$ cat src/rtl/kernel_sched.sv
// kernel_sched: layer-level sequencer for the kernel weight path.
// Takes one layer descriptor at a time, opens the kernel write window,
// tracks the weight stream until the programmed beat count has landed,
// then opens the kernel read window once per pass while counting consumed
// kernel words. Every output is a flop, decoded from the next state.
module kernel_sched #(
    parameter int unsigned           CFG_DWIDTH = 32,
    parameter int unsigned           CFG_AWIDTH = 5,
    parameter int unsigned           MEM_AWIDTH = 16,
    parameter int unsigned           BEAT_WIDTH = 24,
    parameter int unsigned           PASS_WIDTH = 16,
    parameter int unsigned           ARM_LAT    = 2,
    parameter logic [CFG_AWIDTH-1:0] CFG_KER_WR = 5'd4,
    parameter logic [CFG_AWIDTH-1:0] CFG_KER_RD = 5'd5
) (
    input  logic                  clk,
    input  logic                  rst,
    input  logic [MEM_AWIDTH-1:0] desc_wr_end,
    input  logic [MEM_AWIDTH-1:0] desc_rd_start,
    input  logic [MEM_AWIDTH-1:0] desc_rd_end,
    input  logic [BEAT_WIDTH-1:0] desc_beats,
    input  logic [PASS_WIDTH-1:0] desc_passes,
    input  logic                  desc_val,
    output logic                  desc_rdy,
    output logic [CFG_DWIDTH-1:0] cfg_data,
    output logic [CFG_AWIDTH-1:0] cfg_addr,
    output logic                  cfg_valid,
    input  logic                  str_ker_val,
    input  logic                  str_ker_rdy,
    input  logic                  kernel_rdy,
    output logic                  busy,
    output logic                  done
);

    localparam int unsigned ARM_W = (ARM_LAT > 1) ? $clog2(ARM_LAT + 1) : 1;

    typedef enum logic [2:0] {
        IDLE,
        CFG_WR,
        LOAD,
        CFG_RD,
        RUN,
        DONE
    } state_t;

    state_t state_q, state_d;
    state_t after_load;

    // Latched descriptor
    logic [MEM_AWIDTH-1:0] wr_end_q,   wr_end_d;
    logic [MEM_AWIDTH-1:0] rd_start_q, rd_start_d;
    logic [MEM_AWIDTH-1:0] rd_end_q,   rd_end_d;
    logic [BEAT_WIDTH-1:0] beats_q,    beats_d;
    logic [PASS_WIDTH-1:0] passes_q,   passes_d;

    // Progress counters
    logic [BEAT_WIDTH-1:0] beat_cnt_q, beat_cnt_d;
    logic [PASS_WIDTH-1:0] pass_cnt_q, pass_cnt_d;
    logic [MEM_AWIDTH:0]   rd_cnt_q,   rd_cnt_d;
    logic [ARM_W-1:0]      arm_cnt_q,  arm_cnt_d;

    // Registered outputs
    logic [CFG_DWIDTH-1:0] cfg_data_q,  cfg_data_d;
    logic [CFG_AWIDTH-1:0] cfg_addr_q,  cfg_addr_d;
    logic                  cfg_valid_q, cfg_valid_d;
    logic                  busy_q,      busy_d;
    logic                  done_q,      done_d;
    logic                  desc_rdy_q,  desc_rdy_d;

    logic                  hs;
    logic                  armed;
    logic [MEM_AWIDTH-1:0] span;
    logic [MEM_AWIDTH:0]   words;

    // Handshake, arming and window-size decode
    always_comb begin
        hs    = str_ker_val & str_ker_rdy;
        armed = (arm_cnt_q == ARM_W'(ARM_LAT));
        // Difference taken at MEM_AWIDTH bits so wrap-around windows fold mod 2^MEM_AWIDTH
        span  = rd_end_q - rd_start_q;
        words = {1'b0, span} + (MEM_AWIDTH + 1)'(1);
        after_load = (passes_q != '0) ? CFG_RD : DONE;
    end

    // Next-state, descriptor latch and counter update
    always_comb begin
        state_d    = state_q;
        wr_end_d   = wr_end_q;
        rd_start_d = rd_start_q;
        rd_end_d   = rd_end_q;
        beats_d    = beats_q;
        passes_d   = passes_q;
        beat_cnt_d = beat_cnt_q;
        pass_cnt_d = pass_cnt_q;
        rd_cnt_d   = rd_cnt_q;
        arm_cnt_d  = arm_cnt_q;

        case (state_q)
            IDLE: begin
                if (desc_val && desc_rdy_q) begin
                    wr_end_d   = desc_wr_end;
                    rd_start_d = desc_rd_start;
                    rd_end_d   = desc_rd_end;
                    beats_d    = desc_beats;
                    passes_d   = desc_passes;
                    beat_cnt_d = '0;
                    pass_cnt_d = '0;
                    rd_cnt_d   = '0;
                    arm_cnt_d  = '0;
                    if (desc_beats != '0) begin
                        state_d = CFG_WR;
                    end else if (desc_passes != '0) begin
                        state_d = CFG_RD;
                    end else begin
                        state_d = DONE;
                    end
                end
            end

            CFG_WR: begin
                if (hs) begin
                    beat_cnt_d = beat_cnt_q + BEAT_WIDTH'(1);
                end
                state_d = LOAD;
            end

            LOAD: begin
                // A single-beat load may complete during CFG_WR; leaving via LOAD
                // keeps the two window writes on non-adjacent cycles.
                if (beat_cnt_q == beats_q) begin
                    state_d = after_load;
                end else if (hs) begin
                    beat_cnt_d = beat_cnt_q + BEAT_WIDTH'(1);
                    if (beat_cnt_d == beats_q) begin
                        state_d = after_load;
                    end
                end
            end

            CFG_RD: begin
                arm_cnt_d = '0;
                rd_cnt_d  = '0;
                state_d   = RUN;
            end

            RUN: begin
                if (!armed) begin
                    arm_cnt_d = arm_cnt_q + ARM_W'(1);
                end else if (kernel_rdy) begin
                    rd_cnt_d = rd_cnt_q + (MEM_AWIDTH + 1)'(1);
                    if (rd_cnt_d == words) begin
                        pass_cnt_d = pass_cnt_q + PASS_WIDTH'(1);
                        state_d    = (pass_cnt_d == passes_q) ? DONE : CFG_RD;
                    end
                end
            end

            DONE: begin
                state_d = IDLE;
            end

            default: begin
                state_d = IDLE;
            end
        endcase
    end

    // Output decode from the upcoming state, registered below
    always_comb begin
        cfg_valid_d = 1'b0;
        cfg_addr_d  = '0;
        cfg_data_d  = '0;
        case (state_d)
            CFG_WR: begin
                cfg_valid_d                   = 1'b1;
                cfg_addr_d                    = CFG_KER_WR;
                cfg_data_d[0 +: MEM_AWIDTH]   = wr_end_d;
            end
            CFG_RD: begin
                cfg_valid_d                              = 1'b1;
                cfg_addr_d                               = CFG_KER_RD;
                cfg_data_d[0 +: MEM_AWIDTH]              = rd_start_d;
                cfg_data_d[CFG_DWIDTH/2 +: MEM_AWIDTH]   = rd_end_d;
            end
            default: begin
            end
        endcase
        busy_d     = (state_d != IDLE);
        done_d     = (state_d == DONE);
        desc_rdy_d = (state_d == IDLE);
    end

    // State, descriptor, counter and output registers with synchronous reset
    always_ff @(posedge clk) begin
        if (!rst) begin
            state_q     <= IDLE;
            wr_end_q    <= '0;
            rd_start_q  <= '0;
            rd_end_q    <= '0;
            beats_q     <= '0;
            passes_q    <= '0;
            beat_cnt_q  <= '0;
            pass_cnt_q  <= '0;
            rd_cnt_q    <= '0;
            arm_cnt_q   <= '0;
            cfg_data_q  <= '0;
            cfg_addr_q  <= '0;
            cfg_valid_q <= 1'b0;
            busy_q      <= 1'b0;
            done_q      <= 1'b0;
            desc_rdy_q  <= 1'b0;
        end else begin
            state_q     <= state_d;
            wr_end_q    <= wr_end_d;
            rd_start_q  <= rd_start_d;
            rd_end_q    <= rd_end_d;
            beats_q     <= beats_d;
            passes_q    <= passes_d;
            beat_cnt_q  <= beat_cnt_d;
            pass_cnt_q  <= pass_cnt_d;
            rd_cnt_q    <= rd_cnt_d;
            arm_cnt_q   <= arm_cnt_d;
            cfg_data_q  <= cfg_data_d;
            cfg_addr_q  <= cfg_addr_d;
            cfg_valid_q <= cfg_valid_d;
            busy_q      <= busy_d;
            done_q      <= done_d;
            desc_rdy_q  <= desc_rdy_d;
        end
    end

    assign cfg_data  = cfg_data_q;
    assign cfg_addr  = cfg_addr_q;
    assign cfg_valid = cfg_valid_q;
    assign busy      = busy_q;
    assign done      = done_q;
    assign desc_rdy  = desc_rdy_q;

endmodule

$ cat config.mk
export PLATFORM = asap7
export DESIGN_NAME = kernel_sched
export DESIGN_NICKNAME = d
export VERILOG_FILES = /design/src/rtl/kernel_sched.sv
export SDC_FILE = /design/constraint.sdc
export NUM_CORES = 1
export LEC_CHECK = 0
export ABC_CLOCK_PERIOD_IN_PS = 1500
export BUFFER_PORTS_ARGS = -buffer_cell BUFx4_ASAP7_75t_R
export CAP_MARGIN = 40
export CELL_PAD_IN_SITES_DETAIL_PLACEMENT = 1
export CELL_PAD_IN_SITES_GLOBAL_PLACEMENT = 1
export CORE_UTILIZATION = 50
export CORNER = WC
export DETAILED_ROUTE_END_ITERATION = 6
export PLACE_DENSITY = 0.91
export SYNTH_ARGS = -nofsm -noshare
export SYNTH_HDL_FRONTEND = slang
export SYNTH_SLANG_ARGS = --single-unit
$ cat constraint.sdc
# times in ps, capacitances in fF
create_clock -name clk -period 1500 [get_ports clk]
set_input_delay 150 -clock clk [delete_from_list [all_inputs] [get_ports clk]]
set_output_delay 150 -clock clk [all_outputs]
set_load 5 [all_outputs]
[Yosys cells after proc, flatten, opt, wreduce, memory -nomap -nowiden]
Index checks and enable logic that the tools add are counted.
Storage, ports and cells
  flip-flop bits (word level): 191
  output and inout bits: 41
Operators by class
  equal/unequal tests: 18
  multiplexer cells: 37
  reductions and logical operators: 17
  $add $sub $neg: 6
  bitwise logic cells: 1
Operators by type and width (number)
  2-to-1 mux 16 bit: 10
  2-to-1 mux 24 bit: 3
  one-hot mux 24 bit (3 select lines): 1
  one-hot mux 16 bit (2 select lines): 2
  2-to-1 mux 17 bit: 3
  one-hot mux 17 bit (3 select lines): 1
  equality test 24 bit: 2
  2-to-1 mux 3 bit: 11
  nonzero test 16 bit: 2
  adder 24 x 1 -> 24 bit, second input constant: 1
  nonzero test 24 bit: 1
  adder 16 x 1 -> 17 bit, second input constant: 1
  adder 17 x 1 -> 17 bit, second input constant: 1
  equality test 17 bit: 1
  adder 16 x 1 -> 16 bit, second input constant: 1
  equality test 16 bit: 1
  subtractor 16 bit: 1
  one-hot mux 3 bit (5 select lines): 1
  != test 2 bit, second input constant: 6
  equality test 3 x 2 -> 1 bit, second input constant: 3
  nonzero test 3 bit: 3
  equality test 3 x 1 -> 1 bit, second input constant: 2
  equality test 3 bit, second input constant: 2
  logical NOT 3 bit: 2
  other kinds (14): 17

[Logic depth before layout (Yosys ltp)]
Gate-level depths: netlist of run 1.
  depth after elaboration: 10
  gate-level depth with buffers: 19
  mapped depth without buffers: 16

[Worst setup path after synthesis of run 1]
OpenSTA, ideal clock, no wires.
  path kind: register -> register
  start point: register rd_start_q[0]
  end point: register pass_cnt_q[14]
  data required time: 1472.4 ps
  period minus slack after synthesis: 960.3 ps
  data arrival time: 932.7 ps
  buffers on the path: 3
  setup time: 27.6 ps
  slack: 539.7 ps
  cell stages (with the launch flop): 20
  cell sequence: DFFHQNx1 INVx1 AND2x2 FAx1 XNOR2x2 XNOR2x2 OR2x2 NOR3x1 AND4x1 AND4x1 AND5x1 XNOR2x2 AND2x2 OA211x2 BUFx6f AND2x4 BUFx3 OAI22x1 AO32x1 BUFx2
Between the ends
  word-level cells in the longest chain between the ends: 5
Ends and longest elaborated chain
  from (decl): RTL line 51  | logic [MEM_AWIDTH-1:0] rd_start_q, rd_start_d;
  from (signal assigned): RTL line 215  | rd_start_q <= rd_start_d;
  subtractor 16 bit: RTL line 80  | span = rd_end_q - rd_start_q;
  adder 16 x 1 -> 17 bit: RTL line 81  | words = {1'b0, span} + (MEM_AWIDTH + 1)'(1);
  equality test 17 bit: RTL line 151  | if (rd_cnt_d == words) begin
  != test 2 bit (no source line)
  AND reduction 5 bit (no source line)
  to (signal assigned): RTL line 220  | pass_cnt_q <= pass_cnt_d;
  to (decl): RTL line 58  | logic [PASS_WIDTH-1:0] pass_cnt_q, pass_cnt_d;
Every way passes these cells.
A chain may end at the register's enable or synchronous reset.

[Worst setup path in the final report of run 1]
  start point: register rd_start_q[0]
  end point: register cfg_data_q[7], in the netlist cfg_data[7]
Between the ends
  word-level cells in the longest chain between the ends: 9
  elaborated cells between the ends (all ways): 10
  those cells by class: add/sub: 2; eq/ne: 3; mux: 5
Ends and longest elaborated chain
  subtractor 16 bit *: RTL line 80
  adder 16 x 1 -> 17 bit *: RTL line 81
  equality test 17 bit *: RTL line 151
  2-to-1 mux 3 bit *: RTL line 151
  2-to-1 mux 3 bit *: RTL line 149  | end else if (kernel_rdy) begin
  2-to-1 mux 3 bit *: RTL line 147  | if (!armed) begin
  one-hot mux 3 bit (5 select lines) *: RTL line 98  | case (state_q)
  equality test 3 x 2 -> 1 bit / equality test 3 x 1 -> 1 bit (equally long branches): RTL line 173  | case (state_d)
  one-hot mux 16 bit (2 select lines) *: RTL line 173
  to (signal assigned): RTL line 223  | cfg_data_q <= cfg_data_d;
  to (decl): RTL line 63  | logic [CFG_DWIDTH-1:0] cfg_data_q, cfg_data_d;
Every way passes the cells marked *; elsewhere a longest branch is shown, timed or not.

==> run_results.csv, run 1 <==
group,metric,value,unit
status,run_status,"complete, no violations",
final_layout,areaGrowthSynthToFinish,6.83,%
critical_path,worst_r2r_startpoint,"rd_start_q[0]",
critical_path,critical_path.most_common_cell,"AND4x1_ASAP7_75t_R",
critical_path,critical_path_s_largest_stage_delay,125,ps
logic_synthesis,ys_seq_area_frac,0.298,
pwr,power-per-cell-area,1770,nW/um^2
hold_path,holdCritStartpoint,"desc_beats[14]",
critical_path,reg2reg_slack,417,ps
final_layout,drive_above_1_share,0.406,
placed_design,placement.io_buffers,131,
floorplan,design.portCount,135,
clock_tree,cts.root.buffer_cell,"BUFx4_ASAP7_75t_R",
floorplan,dieWidth,20.3,um
sta,final.setup.tns,0,ps
hold_path,min-delay-path-class,"primary input to register",
hold_path,worstHoldPathCells,2,
drt,avgRoutedWirePerCell,2.49,um
sta,achievable-frequency,924,MHz
sta,clock-skew-final,9.84,ps
final_layout,antenna-diode-count,0,
sta,worst_slew_margin_rel,0.258,
clock_tree,worst_skew_pair.late_latency,130,ps
logic_synthesis,synth_seq_cells,172,
logic_synthesis,synthArstFlopShare,0,
critical_path,cp.required,1605,ps
critical_path,critical_path.cell_chain,"INVx1, AND2x2, FAx1, XNOR2x2, XNOR2x2, OR2x2, NOR3x1, AND4x1, AND4x1, AND5x1, AND3x1, AO211x2, OA211x2, AO21x1, AND4x1, OA21x2",
sta,rsz_0062_raised_after_global_routing,"no",
logic_synthesis,netlist_instances,1360,
grt,first_pass_grt_wire_length,5930,um
clock_tree,cts_hold_buf,0,
clock_tree,cts-htree-levels,4,
final_layout,final_util,0.543,
final_layout,post-route-cell-area,180,sq um
grt,grt.overflow.total,0,
pwr,peakVddDrop,0.000726,V
floorplan,num_rows,67,
drt,route.final.wire_length,3770,um
critical_path,r2r_end,"cfg_data[7]",
critical_path,r2r_cells,16,
drt,drt_drc_violations_left,0,
hold_path,whs_endpoint,"beats_q[14]",
drt,route.antenna.remaining_nets,0,
critical_path,cpMaxStageDelayCell,"AND4x1_ASAP7_75t_R",
clock_tree,cts-buffers-inserted,17,
floorplan,design.die.area,414,sq um
floorplan,initial_utilization,0.508,
critical_path,path_max_fanout,17,
drt,detailedRoute.firstPassIterationCount,4,
floorplan,coreArea,331,sq um
logic_synthesis,ys_types,46,
clock_tree,clk_pin_slew,28,ps
sta,worstMarginPinSlew,237,ps
critical_path,critical_path_start_type,"register",
clock_tree,clock_path_buffers,2,
clock_tree,cts_resized,0,
sta,hold_violation_total_from_the_final_report,0,
logic_synthesis,synth_ff_type,"DFFHQNx1_ASAP7_75t_R",
drt,avgViaCountPerCell,7.94,
final_layout,commonest_cells_after_routing_fill_and_taps_aside,"172 x DFFHQNx1_ASAP7_75t_R, 132 x BUFx4_ASAP7_75t_R, 124 x INVx1_ASAP7_75t_R, 101 x NAND2x1_ASAP7_75t_R, 82 x XNOR2x2_ASAP7_75t_R",
logic_synthesis,yosysWarningCount,1,
flow_run,timing.max_cap.violations,0,
sta,timing.final.crit_share,0.722,
grt,grt_max_degree,82,
sta,period_minus_slack,1083,ps
placed_design,placement.cell_area,174,sq um
critical_path,worst_path_dominant_cell_family,"simple AND/OR/NAND/NOR gates",
grt,first_global_vias,11500,
sta,worst_hold_slack,82.1,ps
sta,timing_max_transition_violations_final,0,
floorplan,die_extent_in_y,20.3,um
clock_tree,clock-sinks,172,
logic_synthesis,post_synth_instance_area,168,sq um
pwr,cellLeakagePower,2410,nW
drt,drt_iter0_drc,337,
critical_path,arrival,1188,ps
logic_synthesis,syn_avg_cell_area,0.124,sq um
final_layout,final_common_cell,"DFFHQNx1_ASAP7_75t_R",
critical_path,worst-path-buf-inv,1,
drt,route.vias.total,12000,
critical_path,timing_worst_setup_path_type,"register to register",
placed_design,dpl.hpwl,2830,um
clock_tree,clock_tree_from_tritoncts,"built",
placed_design,gp_routability_congestion,0.593,
final_layout,final_nets,1465,
clock_tree,cts_setup_buffers,0,
grt,global_route.usage.total,0.110,
critical_path,setup.worst_path.end_class,"register",
sta,setup_violations_final,0,
[power by group]
| part | switching (mW) | internal (mW) |
|---|---|---|
| Combinational | 0.0513 | 0.0570 |
| Clock | 0.0431 | 0.0430 |
| Sequential | 0.00640 | 0.115 |
| Total | 0.101 | 0.215 |
[logic make-up (layout without fill, tap and decap cells)]
| group | count (synthesis) | in the layout | synth area share |
|---|---|---|---|
| AOI/OAI and AO/OA | 283 | 283 | 0.196 |
| xor gates and xnor gates | 123 | 123 | 0.117 |
| adders and majority gates | 3 | 3 | 0.00277 |
| buffers and inverters | 272 | 292 | 0.101 |
| DFF | 172 | 172 | 0.298 |
| other | 1 | 3 | 0.000260 |
| and+or+nand+nor | 506 | 506 | 0.284 |
[cell usage after synthesis (6+ instances only)]
library cell / n / share of area
NOR3x1_ASAP7_75t_R: 6 / 0.0057
OA21x2_ASAP7_75t_R: 65 / 0.039
AND5x1_ASAP7_75t_R: 12 / 0.0083
XNOR2x2_ASAP7_75t_R: 82 / 0.078
BUFx6f_ASAP7_75t_R: 6 / 0.0052
OAI21x1_ASAP7_75t_R: 20 / 0.014
OA211x2_ASAP7_75t_R: 72 / 0.050
AND2x2_ASAP7_75t_R: 79 / 0.041
XOR2x2_ASAP7_75t_R: 39 / 0.037
AO221x1_ASAP7_75t_R: 8 / 0.0069
INVx1_ASAP7_75t_R: 124 / 0.032
AO32x1_ASAP7_75t_R: 13 / 0.0090
NOR2x1_ASAP7_75t_R: 38 / 0.020
OR4x1_ASAP7_75t_R: 35 / 0.021
NAND2x1_ASAP7_75t_R: 101 / 0.053
AND4x1_ASAP7_75t_R: 61 / 0.037
AO22x1_ASAP7_75t_R: 17 / 0.013
AOI21x1_ASAP7_75t_R: 17 / 0.012
DFFHQNx1_ASAP7_75t_R: 172 / 0.30
AND3x2_ASAP7_75t_R: 10 / 0.0061
OR3x1_ASAP7_75t_R: 41 / 0.021
OR2x2_ASAP7_75t_R: 25 / 0.013
BUFx2_ASAP7_75t_R: 138 / 0.060
OR5x1_ASAP7_75t_R: 12 / 0.0083
NAND3x1_ASAP7_75t_R: 8 / 0.0076
AO21x1_ASAP7_75t_R: 47 / 0.024
AND3x1_ASAP7_75t_R: 73 / 0.038
[how the worst max path moves through the flow]
stage | startpoint | end | slack, ps | cells past startpoint
4_1_cts | rd_start_q[0] | cfg_data[7] | 423 | 16
5_1_grt | rd_start_q[0] | cfg_data[7] | 384 | 16
3_5_place_dp | rd_start_q[0] | cfg_data[7] | 427 | 16
3_3_place_gp | rd_start_q[0] | cfg_data[7] | 451 | 16
6_report | rd_start_q[0] | cfg_data[7] | 417 | 16
2_1_floorplan | rd_start_q[0] | pass_cnt_q[14] | 540 | 19
[metrics by stage]
stage / setup slack, ps / power (mW) / instances
final: 417 / 0.319 / 1516
after global routing: 384 / 0.327 / 1516
after CTS: 423 / 0.319 / 1516
after detailed placement: 427 / 0.235 / 1485
after global placement: 451 / 0.234 / 1485
after floorplan: 540 / 0.223 / 1362
[state kept, by name, indices dropped and copies added (netlist names)]
signal,count
desc_rdy,1
state_q,3
cfg_addr,2
rd_end_q,16
pass_cnt_q,16
busy,1
rd_cnt_q,17
passes_q,16
beats_q,24
beat_cnt_q,24
rd_start_q,16
cfg_data,32
cfg_valid,1
arm_cnt_q,2
done,1
[routing by layer]
metal / wire length [um] / GRT usage / vias up
M5: 117 / 0.0274 / 0
M2: 1400 / 0.243 / 6659
M6: 0 / 0 / 0
M3: 1960 / 0.240 / 593
M7: 0 / 0 / -
M1: - / - / 4682
M4: 288 / 0.0234 / 100
[area by class of cell]
type                            count  area [sq um]
Clock buffer                       20          3.72
Clock inverter                     11          1.46
Fill cell                        2254           152
Inverter                          124          5.42
Multi-Input combinational cell    915           101
Sequential cell                   172          50.2
Tap cell                          134          3.91
Tie cell                            3         0.131
Timing Repair Buffer              137          14.0
Note: power is estimated with default switching activity, not from simulation.
==> run 2: changes to the inputs <==
- ABC_CLOCK_PERIOD_IN_PS: 1500 -> 1120
- CORE_UTILIZATION: 50 -> 47
- PLACE_DENSITY: 0.91 -> 0.87
- clock period: 1500 -> 1120 ps (I/O delays scaled with it)
==> run_results.csv, run 2 (synthesized netlist as in run 1, its figures left out) <==
group,metric,value,unit
sta,final.setup.tns,0,ps
flow_run,timing.max_cap.violations,0,
final_layout,antenna-diode-count,0,
clock_tree,cts_setup_buffers,0,
status,run_status,"complete, no violations",
sta,worst_hold_slack,40.1,ps
clock_tree,clk_pin_slew,29,ps
sta,rsz_0062_raised_after_global_routing,"no",
sta,period_minus_slack,1057,ps
sta,worst_slew_margin_rel,0.178,
clock_tree,cts.root.buffer_cell,"BUFx4_ASAP7_75t_R",
pwr,power-per-cell-area,2390,nW/um^2
placed_design,dp_slack,44.8,ps
grt,first_pass_grt_wire_length,5850,um
floorplan,die_extent_in_y,20.9,um
critical_path,crit_end,"cfg_data[9]",
critical_path,path_max_fanout,17,
grt,groute.layer.m4.usage,0.0211,
pwr,cellLeakagePower,2420,nW
critical_path,arrival,1167,ps
sta,timing.final.crit_share,0.944,
critical_path,critical_path_start_type,"register",
hold_path,min-delay-path-class,"primary input to register",
critical_path,critical_path_s_largest_stage_delay,101,ps
drt,route.antenna.remaining_nets,0,
placed_design,gp_routability_congestion,0.573,
critical_path,cp.required,1229,ps
grt,m3_usage,0.225,
clock_tree,cts_hold_buf,0,
sta,setup_violations_final,0,
floorplan,design.portCount,135,
pwr,peakVddDrop,0.000894,V
grt,global_route.usage.total,0.104,
grt,top_usage_layer,"M2",
clock_tree,clock_path_buffers,2,
clock_tree,cts_resized,0,
final_layout,final_common_cell,"DFFHQNx1_ASAP7_75t_R",
hold_path,holdCritStartpoint,"desc_passes[12]",
drt,drt_drc_violations_left,0,
clock_tree,cts-buffers-inserted,17,
clock_tree,cts-htree-levels,4,
final_layout,fill_cells,2330,
clock_tree,worst_skew_pair.late_latency,135,ps
sta,timing_max_transition_violations_final,0,
critical_path,setup.worst_path.end_class,"register",
grt,global_route.usage.m2,0.226,
critical_path,r2r_cells,16,
drt,route.final.wire_length,3780,um
drt,avgViaCountPerCell,7.87,
final_layout,final_nets,1466,
floorplan,initial_utilization,0.479,
placed_design,placement.io_buffers,131,
critical_path,reg2reg_slack,63,ps
critical_path,critical_path.cell_chain,"INVx1, AND2x2, FAx1, XNOR2x2, XNOR2x2, OR2x2, NOR3x1, AND4x1, AND4x1, AND5x1, AND3x1, AO211x2, OA211x2, AO21x1, AND4x2, OA21x2",
final_layout,commonest_cells_after_routing_fill_and_taps_aside,"172 x DFFHQNx1_ASAP7_75t_R, 132 x BUFx4_ASAP7_75t_R, 124 x INVx1_ASAP7_75t_R, 101 x NAND2x1_ASAP7_75t_R, 82 x XNOR2x2_ASAP7_75t_R",
critical_path,timing_worst_setup_path_type,"register to register",
floorplan,num_rows,69,
critical_path,r2r_end,"cfg_data[9]",
drt,route.vias.total,12000,
drt,drt_iter0_drc,309,
floorplan,dieWidth,20.9,um
grt,grt.overflow.total,0,
floorplan,design.die.area,437,sq um
grt,first_global_vias,11500,
sta,worstMarginPinSlew,263,ps
clock_tree,clock_tree_from_tritoncts,"built",
drt,detailedRoute.firstPassIterationCount,4,
critical_path,cpMaxStageDelayCell,"AND4x2_ASAP7_75t_R",
final_layout,final_util,0.515,
critical_path,setup.worst_path.start,"rd_start_q[0]",
placed_design,dpl.hpwl,2830,um
sta,fin_ws,62.6,ps
final_layout,areaGrowthSynthToFinish,7.50,%
final_layout,largest_register_ffs,32,
final_layout,drive_above_1_share,0.408,
drt,avgRoutedWirePerCell,2.48,um
sta,achievable-frequency,946,MHz
floorplan,coreArea,351,sq um
sta,clock-skew-final,10.8,ps
critical_path,worst_r2r_startpoint,"rd_start_q[0]",
clock_tree,clock-sinks,172,
pwr,p_total,0.433,mW
sta,hold_violation_total_from_the_final_report,0,
grt,grt_max_degree,94,
run 2: final cells by class:
class	count	area, sq um	share of cell area
sequential	172	50.2	0.277
inverter	124	5.42	0.0300
multi-input combinational	915	101	0.558
tap	138	4.02	0.0223
timing repair buffer	138	14.0	0.0777
clock inverter	14	2.51	0.0139
tie	3	0.131	0.000726
clock buffer	18	3.57	0.0198
run 2: how the worst min path moves through the flow:
stage	endpoint	slack, ps	cells past startpoint
after floorplan	beat_cnt_q[10]	85	1
after global placement	beat_cnt_q[10]	93	1
after detailed placement	beat_cnt_q[10]	94	1
after CTS	passes_q[12]	38	2
after global routing	passes_q[13]	33	2
final	passes_q[12]	40	2
run 2: critical path, delay by kind of cell (launching register included):
kind / cells / cell delay [ps]
simple gates: 8 / 515
fa+ha+maj: 1 / 51
flops: 1 / 91
buf+inv: 1 / 30
compound gates: 4 / 224
xor+xnor: 2 / 114
run 2: stage by stage:
stage                     cells  area (sq um)
after floorplan            1362           168
after global placement     1490           175
after detailed placement   1490           175
after CTS                  1522           181
after global routing       1522           181
final                      1522           181
run 2: per-layer routing:
layer | share of wire | wire [um]
M4 | 0.067 | 254
M3 | 0.52 | 1960
M2 | 0.38 | 1440
M7 | 0.0011 | 4
M6 | 0 | 0
M5 | 0.032 | 121
run 2: where the power goes:
group | switching, mW | internal [mW] | leakage, nW
registers | 0.00844 | 0.154 | 444
logic | 0.0681 | 0.0764 | 1870
clock network | 0.0639 | 0.0592 | 100
total | 0.140 | 0.290 | 2420
==> run 3: changes to the inputs <==
--- a/config.mk
+++ b/config.mk
@@ -14,2 +14,3 @@
 export CORNER = WC
+export CTS_CLUSTER_DIAMETER = 5
 export DETAILED_ROUTE_END_ITERATION = 6
==> constraint.sdc (replaced) <==
# times in ps, capacitances in fF
create_clock -name clk -period 1120 [get_ports clk]
set_input_delay 224 -clock clk [delete_from_list [all_inputs] [get_ports clk]]
set_output_delay 224 -clock clk [all_outputs]
set_load 5 [all_outputs]
==> run_results.csv, run 3 (synthesized netlist as in run 1, its figures left out) <==
group,metric,value,unit
critical_path,worst_path_dominant_cell_family,"simple AND/OR/NAND/NOR gates",
placed_design,placement.io_buffers,131,
drt,route.antenna.remaining_nets,0,
placed_design,gp_routability_congestion,0.576,
critical_path,cp.required,1228,ps
floorplan,die_extent_in_y,20.9,um
sta,achievable-frequency,941,MHz
final_layout,instances_no_fill,1522,
grt,global_route.usage.total,0.106,
clock_tree,clk_pin_slew,29,ps
pwr,power-per-cell-area,2450,nW/um^2
placed_design,dpl.hpwl,2830,um
grt,first_pass_grt_wire_length,5990,um
drt,route.vias.total,12000,
critical_path,timing_worst_setup_path_type,"register to register",
floorplan,coreArea,351,sq um
sta,clock-skew-final,10.1,ps
sta,setup_violations_final,0,
drt,avgViaCountPerCell,7.92,
drt,avgRoutedWirePerCell,2.52,um
flow_run,timing.max_cap.violations,0,
clock_tree,cts_setup_buffers,0,
critical_path,critical_path_s_largest_stage_delay,102,ps
final_layout,multi_input_comb_area,101,sq um
critical_path,path_max_fanout,17,
critical_path,critical_path.cell_chain,"INVx1, AND2x2, FAx1, XNOR2x2, XNOR2x2, OR2x2, NOR3x1, AND4x1, AND4x1, AND5x1, AND3x1, AO211x2, OA211x2, AO21x1, AND4x2, OA21x2",
floorplan,initial_utilization,0.479,
status,run_status,"complete, no violations",
final_layout,drive_above_1_share,0.408,
sta,worstMarginPinSlew,220,ps
final_layout,areaGrowthSynthToFinish,8.44,%
pwr,cellLeakagePower,2440,nW
clock_tree,clock_path_buffers,2,
pwr,peakVddDrop,0.00130,V
floorplan,design.portCount,135,
floorplan,design.die.area,437,sq um
sta,timing.final.crit_share,0.948,
final_layout,fill_cells,2355,
critical_path,critical_path_start_type,"register",
final_layout,sequential_cell_area,50.2,sq um
sta,timing_max_transition_violations_final,0,
critical_path,worst-path-buf-inv,1,
final_layout,final_common_cell,"DFFHQNx1_ASAP7_75t_R",
drt,drt_drc_violations_left,0,
critical_path,cpMaxStageDelayCell,"AND4x2_ASAP7_75t_R",
hold_path,min-delay-path-class,"register to register",
clock_tree,cts-htree-levels,4,
placed_design,cell_count_after_placement,1490,
clock_tree,cts.root.buffer_cell,"BUFx4_ASAP7_75t_R",
critical_path,reg2reg_slack,58,ps
floorplan,num_rows,69,
grt,grt_max_degree,74,
critical_path,setup.worst_path.end_class,"register",
clock_tree,clock_tree_from_tritoncts,"built",
drt,detailedRoute.firstPassIterationCount,4,
sta,rsz_0062_raised_after_global_routing,"no",
final_layout,final_nets,1466,
clock_tree,worst_skew_pair.late_latency,133,ps
sta,final.setup.tns,0,ps
floorplan,dieWidth,20.9,um
critical_path,arrival,1170,ps
sta,worst_slew_margin_rel,0.312,
sta,hold_violation_total_from_the_final_report,0,
sta,period_minus_slack,1062,ps
final_layout,commonest_cells_after_routing_fill_and_taps_aside,"172 x DFFHQNx1_ASAP7_75t_R, 132 x BUFx4_ASAP7_75t_R, 124 x INVx1_ASAP7_75t_R, 101 x NAND2x1_ASAP7_75t_R, 82 x XNOR2x2_ASAP7_75t_R",
drt,route.final.wire_length,3840,um
grt,first_global_vias,11700,
final_layout,antenna-diode-count,0,
drt,drt_iter0_drc,361,
final_layout,largest_register_ffs,32,
clock_tree,clock-sinks,172,
clock_tree,cts-buffers-inserted,17,
grt,grt.overflow.total,0,
## run 3: cell types whose count changed in the layout (fill, tap and decap cells not counted), sizes merged
cell | previous run | this run
INV | 133 | 128
BUF | 156 | 157
CKINVDC | 5 | 9
## run 3: path summary, 6_finish.rpt
| check | start | endpoint | depth (start not counted) |
|---|---|---|---|
| max reg2reg | rd_start_q[0] | cfg_data[5] | 16 |
| min | beat_cnt_q[10] | beat_cnt_q[10] | 1 |
| min reg2reg | beat_cnt_q[10] | beat_cnt_q[10] | 1 |
| max | rd_start_q[0] | cfg_data[5] | 16 |
## run 3: power by group
group / internal (mW) / switching (mW) / total, mW
sequential: 0.154 / 0.00844 / 0.163
combinational: 0.0763 / 0.0688 / 0.147
clock: 0.0711 / 0.0663 / 0.137
total: 0.302 / 0.143 / 0.448
## run 3: what timing repair did
item	in CTS	in global routing
hold buffers	0	0
resized for setup	0	1
setup endpoints to repair	0	16
## run 3: cell type report
class / instances / area share
well taps: 138 / 0.0221
inverters: 124 / 0.0297
clock inverters: 13 / 0.0186
flip-flops and latches: 172 / 0.275
multi-input cells: 915 / 0.553
tie cells: 3 / 0.000720
repair buffers: 138 / 0.0771
clock buffers: 19 / 0.0233
## run 3: stage by stage
stage                     total power [mW]   util  hold slack (ps)  setup slack (ps)  cell area (sq um)
after global placement               0.311  0.498             91.7              70.8                175
after global routing                 0.459  0.519             99.0              30.7                182
after floorplan                      0.298      -             85.0               160                168
after detailed placement             0.313  0.498             92.2              42.7                175
final                                0.448  0.519             94.0              57.7                182
after CTS                            0.448  0.519             93.6              22.8                182
## run 3: routing by layer
metal,track usage,up-vias,routed length [um]
M2,0.232,6715,1450
M1,-,4684,-
M7,0,-,0
M4,0.0236,105,260
M3,0.229,539,1990
M6,0,0,2
M5,0.0274,4,131
